**src/rtl/risc_v_mike_mmio_master_pkg.sv**
```systemverilog
// Shared types and constants for the core's data MMIO initiator.
// Latency: n/a (declarations only).
// Backpressure: n/a.
package risc_v_mike_mmio_master_pkg;

    localparam int ADDRESS_32_W = 32;
    localparam int DATA_32_W    = 32;

    // Default MMIO window: 256 bytes starting at 0x1000_0000.
    localparam logic [ADDRESS_32_W-1:0] MMIO_BASE_DEF = 32'h1000_0000;
    localparam logic [ADDRESS_32_W-1:0] MMIO_SIZE_DEF = 32'h0000_0100;

    // RISC-V load/store funct3 encodings.
    localparam logic [2:0] MEM_B  = 3'b000;
    localparam logic [2:0] MEM_H  = 3'b001;
    localparam logic [2:0] MEM_W  = 3'b010;
    localparam logic [2:0] MEM_BU = 3'b100;
    localparam logic [2:0] MEM_HU = 3'b101;

    typedef enum logic [1:0] {
        ST_IDLE = 2'd0,
        ST_RD   = 2'd1,
        ST_WR   = 2'd2,
        ST_RSP  = 2'd3
    } mmio_state_e;

endpackage

```
**src/rtl/risc_v_mike_mmio_master_if.sv**
```systemverilog
// Request/response and MMIO bus bundle between memory stage, initiator and decoder.
// Latency: n/a (wires only).
// Backpressure: req_rdy/rsp_rdy valid-ready pairs; the bus side has no stall.
// Ports: master = initiator view (drives req_rdy, rsp_*, data_mmio_* strobes);
//        slave  = environment view (drives requests, rsp_rdy, read data).
interface risc_v_mike_mmio_master_if;
    import risc_v_mike_mmio_master_pkg::*;

    logic                    req_val;
    logic                    req_rdy;
    logic                    req_we;
    logic [2:0]              req_funct3;
    logic [ADDRESS_32_W-1:0] req_addr;
    logic [DATA_32_W-1:0]    req_wdata;
    logic                    rsp_val;
    logic                    rsp_rdy;
    logic [DATA_32_W-1:0]    rsp_rdata;
    logic                    rsp_err;
    logic                    data_mmio_addr_val;
    logic                    data_mmio_wr_en;
    logic [ADDRESS_32_W-1:0] data_mmio_addr;
    logic [DATA_32_W-1:0]    data_mmio_wr_data;
    logic [DATA_32_W-1:0]    data_mmio_rd_data;

    modport master (
        input  req_val, req_we, req_funct3, req_addr, req_wdata, rsp_rdy, data_mmio_rd_data,
        output req_rdy, rsp_val, rsp_rdata, rsp_err,
               data_mmio_addr_val, data_mmio_wr_en, data_mmio_addr, data_mmio_wr_data
    );

    modport slave (
        output req_val, req_we, req_funct3, req_addr, req_wdata, rsp_rdy, data_mmio_rd_data,
        input  req_rdy, rsp_val, rsp_rdata, rsp_err,
               data_mmio_addr_val, data_mmio_wr_en, data_mmio_addr, data_mmio_wr_data
    );

endinterface

```
**src/rtl/risc_v_mike_mmio_lane_unit.sv**
```systemverilog
// Byte/halfword lane handling: load extract+extend and store read-modify-write merge.
// Latency: combinational.
// Backpressure: none.
// Ports: i_word/i_lane/i_funct3 -> o_load_data; i_old_word/i_new_data/i_lane/i_funct3 -> o_store_word.
module risc_v_mike_mmio_lane_unit
    import risc_v_mike_mmio_master_pkg::*;
(
    input  logic [DATA_32_W-1:0] i_word,
    input  logic [DATA_32_W-1:0] i_old_word,
    input  logic [DATA_32_W-1:0] i_new_data,
    input  logic [1:0]           i_lane,
    input  logic [2:0]           i_funct3,
    output logic [DATA_32_W-1:0] o_load_data,
    output logic [DATA_32_W-1:0] o_store_word
);

    logic [7:0]  w_byte;
    logic [15:0] w_half;

    always_comb begin
        w_byte       = i_word[{i_lane, 3'b000} +: 8];
        // Halfword accesses are aligned, so only lane bit 1 picks the half.
        w_half       = i_lane[1] ? i_word[31:16] : i_word[15:0];
        o_load_data  = i_word;
        o_store_word = i_new_data;

        case (i_funct3)
            MEM_B:  o_load_data = {{24{w_byte[7]}}, w_byte};
            MEM_H:  o_load_data = {{16{w_half[15]}}, w_half};
            MEM_BU: o_load_data = {24'h0, w_byte};
            MEM_HU: o_load_data = {16'h0, w_half};
            default: o_load_data = i_word;
        endcase

        // Peripherals have no byte enables: keep the untouched lanes from the read word.
        case (i_funct3)
            MEM_B: begin
                o_store_word = i_old_word;
                o_store_word[{i_lane, 3'b000} +: 8] = i_new_data[7:0];
            end
            MEM_H: begin
                o_store_word = i_old_word;
                if (i_lane[1]) o_store_word[31:16] = i_new_data[15:0];
                else           o_store_word[15:0]  = i_new_data[15:0];
            end
            default: o_store_word = i_new_data;
        endcase
    end

endmodule

```
**src/rtl/risc_v_mike_mmio_master.sv**
```systemverilog
// Data MMIO initiator: checks range/alignment, does RMW for SB/SH, returns extended load data.
// Latency: rsp_val 1 cycle after accept (error), 2 (load, SW), 3 (SB/SH).
// Backpressure: req_rdy only in IDLE; response held stable until rsp_rdy, no queueing.
// Ports: clk, rst (async active-low), mmio (master modport: req/rsp handshake and MMIO bus).
module risc_v_mike_mmio_master
    import risc_v_mike_mmio_master_pkg::*;
#(
    parameter logic [ADDRESS_32_W-1:0] MMIO_BASE = MMIO_BASE_DEF,
    parameter logic [ADDRESS_32_W-1:0] MMIO_SIZE = MMIO_SIZE_DEF
)(
    input  logic                         clk,
    input  logic                         rst,
    risc_v_mike_mmio_master_if.master    mmio
);

    mmio_state_e             r_state;
    mmio_state_e             w_next_state;
    logic                    r_we;
    logic                    r_err;
    logic [2:0]              r_funct3;
    logic [ADDRESS_32_W-1:0] r_addr;
    logic [DATA_32_W-1:0]    r_wdata;
    logic [DATA_32_W-1:0]    r_rdbuf;

    logic                    w_f3_ok;
    logic                    w_misaligned;
    logic                    w_in_window;
    logic                    w_req_err;
    logic [ADDRESS_32_W:0]   w_addr_ext;
    logic [ADDRESS_32_W:0]   w_win_hi;
    logic [ADDRESS_32_W-1:0] w_offset;
    logic [DATA_32_W-1:0]    w_load_data;
    logic [DATA_32_W-1:0]    w_store_word;

    // 33-bit compare so a window ending exactly at 2^32 does not wrap to zero.
    assign w_addr_ext  = {1'b0, mmio.req_addr};
    assign w_win_hi    = {1'b0, MMIO_BASE} + {1'b0, MMIO_SIZE};
    assign w_in_window = (w_addr_ext >= {1'b0, MMIO_BASE}) && (w_addr_ext < w_win_hi);

    always_comb begin
        w_f3_ok      = 1'b0;
        w_misaligned = 1'b0;
        case (mmio.req_funct3)
            MEM_B:  w_f3_ok = 1'b1;
            MEM_H:  begin w_f3_ok = 1'b1;          w_misaligned = mmio.req_addr[0];           end
            MEM_W:  begin w_f3_ok = 1'b1;          w_misaligned = (mmio.req_addr[1:0] != 2'b00); end
            MEM_BU: w_f3_ok = !mmio.req_we;
            MEM_HU: begin w_f3_ok = !mmio.req_we;  w_misaligned = mmio.req_addr[0];           end
            default: w_f3_ok = 1'b0;
        endcase
    end

    assign w_req_err = !w_f3_ok || w_misaligned || !w_in_window;

    always_ff @(posedge clk or negedge rst) begin
        if (!rst) begin
            r_state  <= ST_IDLE;
            r_we     <= 1'b0;
            r_err    <= 1'b0;
            r_funct3 <= 3'b000;
            r_addr   <= '0;
            r_wdata  <= '0;
            r_rdbuf  <= '0;
        end else begin
            r_state <= w_next_state;
            if (r_state == ST_IDLE && mmio.req_val) begin
                r_we     <= mmio.req_we;
                r_err    <= w_req_err;
                r_funct3 <= mmio.req_funct3;
                r_addr   <= mmio.req_addr;
                r_wdata  <= mmio.req_wdata;
            end
            if (r_state == ST_RD) begin
                r_rdbuf <= mmio.data_mmio_rd_data;
            end
        end
    end

    always_comb begin
        w_next_state = r_state;
        case (r_state)
            ST_IDLE: begin
                if (mmio.req_val) begin
                    if (w_req_err)                                 w_next_state = ST_RSP;
                    else if (mmio.req_we && mmio.req_funct3 == MEM_W) w_next_state = ST_WR;
                    else                                           w_next_state = ST_RD;
                end
            end
            // Only SB/SH stores pass through RD; they continue to the merged write.
            ST_RD:   w_next_state = r_we ? ST_WR : ST_RSP;
            ST_WR:   w_next_state = ST_RSP;
            ST_RSP:  if (mmio.rsp_rdy) w_next_state = ST_IDLE;
            default: w_next_state = ST_IDLE;
        endcase
    end

    risc_v_mike_mmio_lane_unit u_lane (
        .i_word       (r_rdbuf),
        .i_old_word   (r_rdbuf),
        .i_new_data   (r_wdata),
        .i_lane       (r_addr[1:0]),
        .i_funct3     (r_funct3),
        .o_load_data  (w_load_data),
        .o_store_word (w_store_word)
    );

    assign w_offset = r_addr - MMIO_BASE;

    // All outputs decode from the state register, so strobes are glitch-free and
    // drop as soon as the asynchronous reset forces IDLE.
    always_comb begin
        mmio.req_rdy            = (r_state == ST_IDLE);
        mmio.rsp_val            = (r_state == ST_RSP);
        mmio.rsp_err            = (r_state == ST_RSP) && r_err;
        mmio.rsp_rdata          = '0;
        mmio.data_mmio_addr_val = (r_state == ST_RD) || (r_state == ST_WR);
        mmio.data_mmio_wr_en    = (r_state == ST_WR);
        mmio.data_mmio_addr     = '0;
        mmio.data_mmio_wr_data  = '0;
        if (r_state == ST_RSP && !r_err && !r_we) begin
            mmio.rsp_rdata = w_load_data;
        end
        if (r_state == ST_RD || r_state == ST_WR) begin
            mmio.data_mmio_addr = w_offset & ~32'h3;
        end
        if (r_state == ST_WR) begin
            mmio.data_mmio_wr_data = w_store_word;
        end
    end

endmodule

```
**src/flat_wrapper.sv**
```systemverilog
// flat-port wrapper written by rule: the top's interface ports become plain ports
module risc_v_mike_mmio_master_flat import risc_v_mike_mmio_master_pkg::*;
#(
    parameter logic [ADDRESS_32_W-1:0] MMIO_BASE = MMIO_BASE_DEF,
    parameter logic [ADDRESS_32_W-1:0] MMIO_SIZE = MMIO_SIZE_DEF
)
  (clk, rst, mmio_req_val, mmio_req_we, mmio_req_funct3, mmio_req_addr, mmio_req_wdata, mmio_rsp_rdy, mmio_data_mmio_rd_data, mmio_req_rdy, mmio_rsp_val, mmio_rsp_rdata, mmio_rsp_err, mmio_data_mmio_addr_val, mmio_data_mmio_wr_en, mmio_data_mmio_addr, mmio_data_mmio_wr_data);
  risc_v_mike_mmio_master_if mmio_i ();
  input  logic clk;
  input  logic rst;
  input wire logic [$bits(mmio_i.req_val)-1:0] mmio_req_val;
  input wire logic [$bits(mmio_i.req_we)-1:0] mmio_req_we;
  input wire logic [$bits(mmio_i.req_funct3)-1:0] mmio_req_funct3;
  input wire logic [$bits(mmio_i.req_addr)-1:0] mmio_req_addr;
  input wire logic [$bits(mmio_i.req_wdata)-1:0] mmio_req_wdata;
  input wire logic [$bits(mmio_i.rsp_rdy)-1:0] mmio_rsp_rdy;
  input wire logic [$bits(mmio_i.data_mmio_rd_data)-1:0] mmio_data_mmio_rd_data;
  output wire logic [$bits(mmio_i.req_rdy)-1:0] mmio_req_rdy;
  output wire logic [$bits(mmio_i.rsp_val)-1:0] mmio_rsp_val;
  output wire logic [$bits(mmio_i.rsp_rdata)-1:0] mmio_rsp_rdata;
  output wire logic [$bits(mmio_i.rsp_err)-1:0] mmio_rsp_err;
  output wire logic [$bits(mmio_i.data_mmio_addr_val)-1:0] mmio_data_mmio_addr_val;
  output wire logic [$bits(mmio_i.data_mmio_wr_en)-1:0] mmio_data_mmio_wr_en;
  output wire logic [$bits(mmio_i.data_mmio_addr)-1:0] mmio_data_mmio_addr;
  output wire logic [$bits(mmio_i.data_mmio_wr_data)-1:0] mmio_data_mmio_wr_data;
  assign mmio_i.req_val = mmio_req_val;
  assign mmio_i.req_we = mmio_req_we;
  assign mmio_i.req_funct3 = mmio_req_funct3;
  assign mmio_i.req_addr = mmio_req_addr;
  assign mmio_i.req_wdata = mmio_req_wdata;
  assign mmio_i.rsp_rdy = mmio_rsp_rdy;
  assign mmio_i.data_mmio_rd_data = mmio_data_mmio_rd_data;
  assign mmio_req_rdy = mmio_i.req_rdy;
  assign mmio_rsp_val = mmio_i.rsp_val;
  assign mmio_rsp_rdata = mmio_i.rsp_rdata;
  assign mmio_rsp_err = mmio_i.rsp_err;
  assign mmio_data_mmio_addr_val = mmio_i.data_mmio_addr_val;
  assign mmio_data_mmio_wr_en = mmio_i.data_mmio_wr_en;
  assign mmio_data_mmio_addr = mmio_i.data_mmio_addr;
  assign mmio_data_mmio_wr_data = mmio_i.data_mmio_wr_data;
  risc_v_mike_mmio_master #(.MMIO_BASE(MMIO_BASE), .MMIO_SIZE(MMIO_SIZE)) u_core (.clk(clk), .rst(rst), .mmio(mmio_i));
endmodule
```
**config.mk**
```make
export PLATFORM = asap7
export DESIGN_NAME = risc_v_mike_mmio_master_flat
export DESIGN_NICKNAME = d
export VERILOG_FILES = /design/src/rtl/risc_v_mike_mmio_master_pkg.sv /design/src/rtl/risc_v_mike_mmio_master_if.sv /design/src/rtl/risc_v_mike_mmio_lane_unit.sv /design/src/rtl/risc_v_mike_mmio_master.sv /design/src/flat_wrapper.sv
export SDC_FILE = /design/constraint.sdc
export NUM_CORES = 1
export LEC_CHECK = 0
export BUFFER_PORTS_ARGS = -buffer_cell BUFx4_ASAP7_75t_R
export CORE_UTILIZATION = 49
export CORNER = WC
export DETAILED_ROUTE_END_ITERATION = 8
export PLACE_DENSITY_LB_ADDON = 0.08
export SLEW_MARGIN = 20
export SYNTH_ARGS = -nofsm -noshare
export SYNTH_HDL_FRONTEND = slang
export SYNTH_SLANG_ARGS = --single-unit
```
**constraint.sdc**
```tcl
# times in ps, capacitances in fF
create_clock -name clk -period 420 [get_ports clk]
set_input_delay 21 -clock clk [delete_from_list [all_inputs] [get_ports clk]]
set_output_delay 21 -clock clk [all_outputs]
set_load 1 [all_outputs]
```
==> impl_metrics.yaml, run 1 <==
status:
  status: "complete, but fails checks"
  failed_checks: "negative setup slack"
worst_setup_path:
  cp.required_ps: 399
  critical_path_arrival_ps: 500
  cp_common_cell: "BUFx6f"
  r2r_cells: 9
  cp-start-kind: "register"
  endpoint_kind: "output pin"
  cp_max_fo: 7
  crit_slowest_cell: "DFFASRHQNx1"
  worstSetupPathType: "register to output pin"
  critPathMaxStageDelay_ps: 109
  path_cells: "BUFx6f > OR4x1 > AND2x6 > BUFx6f > OA211x2 > BUFx6f"
timing:
  max_freq_mhz: 1920
  finalSetupViolCount: 95
  finalHoldViolations: 0
  holdWs_ps: 7.10
  slew_violations: 0
  fin_crit_sh: 1.24
  relSlewSlack: 0.531
  min_period_ps: 521
  rsz0062_at_grt: "true"
  fin_skew_ps: 8.46
  fin_ws_ps: -101
  worst_pin_slew_ps: 150
floorplanning:
  start_util: 0.499
  die_y_um: 15.7
  row_count: 50
  core_region_area_um2: 184
  fp.dieArea_um2: 246
  dieWidth_um: 15.7
  io_pins: 205
placed_design:
  pre_cts_ws_ps: -29.3
  dp_hpwl_mm: 2.06
  place.port_buffers: 202
  placed_area_um2: 120
  gp_congestion: 0.630
synthesis:
  synthTopCellsByCount: "NOR2x1 (150), AO21x1 (118), DFFASRHQNx1 (103)"
  syn_inst: 663
  ys_seq_elements: 103
  synth_area_leaders: "DFFASRHQNx1 (43%), NOR2x1 (14%), AO21x1 (11%)"
  synth_flop_cell: "DFFASRHQNx1"
  syn_area_um2: 91.7
  yosysTopAreaCell: "DFFASRHQNx1"
  synth-seq-area-share: 0.426
  async_flop_share: 1.00
  synth.avg_cell_area_um2: 0.138
  ys_types: 34
  yosys_warnings: 1
  synth_most_common_cell: "NOR2x1"
  netlist.area_leader.share: 0.426
route:
  vias: 9005
  viasPerCell: 6.95
  routed_wl_mm: 2.98
  drtIter0Drc: 228
  ant_nets: 0
  drc: 0
  first_pass_iters: 4
  wire_per_inst_um: 2.30
global_routing:
  overflow: 0
  grt_max_degree: 49
  grt_use_m3: 0.319
  m4_usage: 0.0444
  grt_pass1_vias: 8549
  grt_pass1_wl_mm: 4.49
  grt_util_m2: 0.302
  busiest_layer: "M3"
  grt_util_all_layers: 0.145
min_path:
  hp-class: "input port to register"
  holdPathStages: 4
job:
  drv_cap: 0
clock_network:
  clk_latency_ps: 100
  ctsRootBufferMaster: "BUFx4"
  cts_buffers: 9
  path_clk_slew_ps: 44
  clock_path_buffers: 2
  cts_tree: "built"
  clkSinkCount: 103
  htreeDepth: 3
finish:
  drive_above_1_share: 0.539
  n_antenna_cell: 0
  final_cell_area_um2: 145
  layout.nets: 1295
  synthToLayoutAreaGrowth_pct: 58.6
  final_util: 0.792
power:
  p_per_area_nw_per_um2: 13000
  ir_drop_mv: 4.84
  p_leak_uw: 1.88
==> cell families after synthesis <==
group | share of synthesized area
AOI/OAI and AO/OA | 0.276
buffers and inverters | 0.0634
xor gates and xnor gates | 0.00350
and+or+nand+nor | 0.231
DFF | 0.426
other | 0.000954
==> worst max-delay path: cells and delay by family, from the launching register on <==
kind / cells / cell delay (ps)
AO/OA/AOI/OAI: 1 / 51
buffers and inverters: 3 / 101
flip-flops: 1 / 109
AND/OR/NAND/NOR: 2 / 139
==> area by class of cell <==
cell class | instances | area [um^2]
clock buffers | 11 | 1.06
clock inverters | 5 | 0.510
fillers | 844 | 38.3
inverters | 26 | 1.39
multi-input cells | 475 | 49.6
flip-flops and latches | 103 | 39.0
well taps | 100 | 2.92
tie cells | 105 | 4.59
repair buffers | 470 | 46.3
repair inverters | 1 | 0.0583
==> placed cells by master, fill, tap and decap left out, drive strengths merged <==
master / count
XNOR2: 2
OA21: 38
OA211: 10
AO32: 2
TIELO: 2
NAND2: 20
AOI21: 9
NAND3: 1
AO221: 1
TIEHI: 103
AO22: 1
OR2: 2
INV: 32
NOR2: 150
OA222: 22
OR5: 4
AND3: 21
AND2: 24
OR3: 9
OA22: 14
DFFASRHQN: 103
AO21: 119
OAI22: 16
OAI21: 2
BUF: 481
OR4: 8
==> repair_timing <==
item | in CTS | in global routing
hold endpoints to repair | 150 | 10
setup buffers | 10 | 10
setup endpoints to repair | 96 | 96
pin swaps | 50 | 22
hold buffers | 191 | 8
gates cloned | 5 | 2
==> stage by stage <==
step / TNS, ps / cells / total power (uW)
finish: -6520 / 1296 / 1890
CTS: -6206 / 1277 / 1820
floorplan: 0 / 766 / 1200
global placement: -257 / 1055 / 1490
global route: -7815 / 1296 / 1940
detailed placement: -378 / 1055 / 1500
==> metal layers <==
layer,wire (um),up-vias
M7,0,-
M6,0,0
M5,115,2
M4,394,130
M3,1580,817
M2,888,4792
M1,-,3264
==> power breakdown <==
group	switching, uW	leakage (uW)	internal [uW]
Clock	79.6	0.0256	40.3
Combinational	533	1.61	689
Sequential	156	0.242	390
Total	769	1.88	1120
==> worst paths after layout <==
check,start,to,slack (ps)
worst max register to register,u_core.r_state[0]$_DFFE_PN0P_,u_core.r_state[0]$_DFFE_PN0P_,11
worst max-delay path,u_core.r_addr[1]$_DFFE_PN0P_,mmio_data_mmio_wr_data[1],-101
worst min register to register,u_core.r_wdata[16]$_DFFE_PN0P_,u_core.r_wdata[16]$_DFFE_PN0P_,113
worst min-delay path,mmio_data_mmio_rd_data[5],u_core.r_rdbuf[5]$_DFFE_PN0P_,7
max in group asynchronous,rst,u_core.r_err$_DFFE_PN0P_,332
min in group asynchronous,rst,u_core.r_rdbuf[19]$_DFFE_PN0P_,20
==> flip-flops by register name, summed over array words and instances (netlist names) <==
name,cells
u_core.r_addr,32
u_core.r_rdbuf,32
u_core.r_wdata,32
u_core.r_funct3,3
u_core.r_state,2
u_core.r_err,1
u_core.r_we,1
No activity file was read; power rests on OpenSTA's default activity.
==> run 2, diff against run 1 <==
==> constraint.sdc (replaced) <==
# times in ps, capacitances in fF
create_clock -name clk -period 420 [get_ports clk]
set_input_delay 84 -clock clk [delete_from_list [all_inputs] [get_ports clk]]
set_output_delay 84 -clock clk [all_outputs]
set_load 1 [all_outputs]
==> impl_metrics.yaml, run 2 (synthesis results as in run 1) <==
timing:
  worst_pin_slew_ps: 141
  min_period_ps: 573
  setup_tns_ps: -12042
  fin_crit_sh: 1.36
  holdWs_ps: 8.77
  fin_ws_ps: -153
  slew_violations: 0
  finalHoldViolations: 0
  max_freq_mhz: 1750
  fin_skew_ps: 7.74
  rsz0062_at_grt: "true"
  relSlewSlack: 0.560
  finalSetupViolCount: 99
clock_network:
  clkSinkCount: 103
  cts_tree: "built"
  path_clk_slew_ps: 51
  htreeDepth: 3
  clock_path_buffers: 2
  clk_latency_ps: 101
  cts_buffers: 9
  ctsRootBufferMaster: "BUFx4"
worst_setup_path:
  critPathMaxStageDelay_ps: 101
  crit_slowest_cell: "DFFASRHQNx1"
  cp.required_ps: 336
  path_cells: "BUFx6f > OR4x1 > AND2x6 > NAND2x1 > OA211x2 > BUFx4"
  cp-start-kind: "register"
  crit_buf_inv: 2
  cp_max_fo: 16
  cp_top_family: "simple AND/OR/NAND/NOR gates"
  worstSetupPathType: "register to output pin"
  endpoint_kind: "output pin"
  critical_path_arrival_ps: 489
floorplanning:
  core_region_area_um2: 184
  row_count: 50
  fp.dieArea_um2: 246
  die_y_um: 15.7
  start_util: 0.499
  io_pins: 205
  dieWidth_um: 15.7
finish:
  reg_top3: "u_core.r_addr (32), u_core.r_rdbuf (32), u_core.r_wdata (32)"
  n_antenna_cell: 0
  synthToLayoutAreaGrowth_pct: 46.9
  final_common_cell: "NOR2x1"
  layout_common_cells: "NOR2x1 (122), AO21x1 (117), BUFx4 (116)"
  nFillCells: 906
  layout.nets: 1131
  drive_above_1_share: 0.468
  final_util: 0.734
route:
  wire_per_inst_um: 2.37
  routed_wl_mm: 2.68
  drtIter0Drc: 291
  vias: 7991
  drc: 0
  ant_nets: 0
  viasPerCell: 7.06
  first_pass_iters: 4
global_routing:
  grt_pass1_wl_mm: 4.03
  grt_util_all_layers: 0.131
  grt_max_degree: 29
  grt_pass1_vias: 7522
  overflow: 0
placed_design:
  place.port_buffers: 202
  dp_hpwl_mm: 2.08
  gp_congestion: 0.641
job:
  drv_cap: 0
power:
  ir_drop_mv: 4.45
  p_leak_uw: 1.76
  p_per_area_nw_per_um2: 14100
status:
  failed_checks: "negative setup slack"
  status: "complete, but fails checks"
min_path:
  hp-class: "input port to async pin"
run 2: cell types whose count changed in the layout (fill, tap and decap cells not counted), sizes merged:
cell and delta:
AND2 -1, BUF -163, INV -1, NAND2 -1
CKINVDC +2
run 2: cell type report:
| cell class | instances | area (um^2) | share of cell area |
|---|---|---|---|
| repair buffers | 308 | 35.1 | 0.260 |
| repair inverters | 1 | 0.0583 | 0.000433 |
| multi-input cells | 473 | 49.6 | 0.368 |
| tie cells | 105 | 4.59 | 0.0341 |
| flip-flops and latches | 103 | 39.0 | 0.290 |
| inverters | 26 | 1.34 | 0.00995 |
| well taps | 100 | 2.92 | 0.0216 |
| clock inverters | 6 | 1.15 | 0.00855 |
| clock buffers | 10 | 0.991 | 0.00736 |
run 2: worst paths after layout:
path	from	end	slack, ps	depth (start not counted)
worst max-delay path	u_core.r_addr[1]$_DFFE_PN0P_	mmio_data_mmio_wr_data[7]	-153	6
min in group clk	mmio_req_wdata[21]	u_core.r_wdata[21]$_DFFE_PN0P_	14	2
max in group asynchronous	rst	u_core.r_addr[25]$_DFFE_PN0P_	269	3
worst min register to register	u_core.r_wdata[17]$_DFFE_PN0P_	u_core.r_wdata[17]$_DFFE_PN0P_	116	2
worst max register to register	u_core.r_state[0]$_DFFE_PN0P_	u_core.r_rdbuf[27]$_DFFE_PN0P_	19	6
worst min-delay path	rst	u_core.r_rdbuf[14]$_DFFE_PN0P_	9	2
run 2: timing repair:
item                       in CTS  in global routing
hold buffers                    1                  0
setup buffers                  19                 10
gates cloned                    6                  0
resized for setup             240                 29
setup endpoints to repair     108                115
pin swaps                      43                 30
hold endpoints to repair       21                  0
run 2: per-layer routing:
layer  vias to the layer above  routed length, um  global-route usage
M1                        2934                  -                   -
M2                        4252                835               0.273
M3                         667               1360               0.272
M4                         138                344              0.0511
M5                           0                142              0.0448
M6                           0                  0                   0
M7                           -                  0                   0
run 2: power breakdown:
| group | leakage (uW) | switching, uW | internal [uW] |
|---|---|---|---|
| registers | 0.242 | 140 | 390 |
| clock network | 0.0298 | 88.6 | 42.6 |
| logic | 1.49 | 536 | 697 |
run 2: per-stage QoR:
| step | power, uW | instances | setup WS (ps) | area, um^2 |
|---|---|---|---|---|
| after floorplan | 1220 | 766 | -57.8 | 96.7 |
| after global placement | 1530 | 1086 | -41.1 | 123 |
| after detailed placement | 1540 | 1086 | -46.0 | 123 |
| after CTS | 1870 | 1128 | -158 | 134 |
| after global routing | 1950 | 1132 | -170 | 135 |
| final | 1900 | 1132 | -153 | 135 |
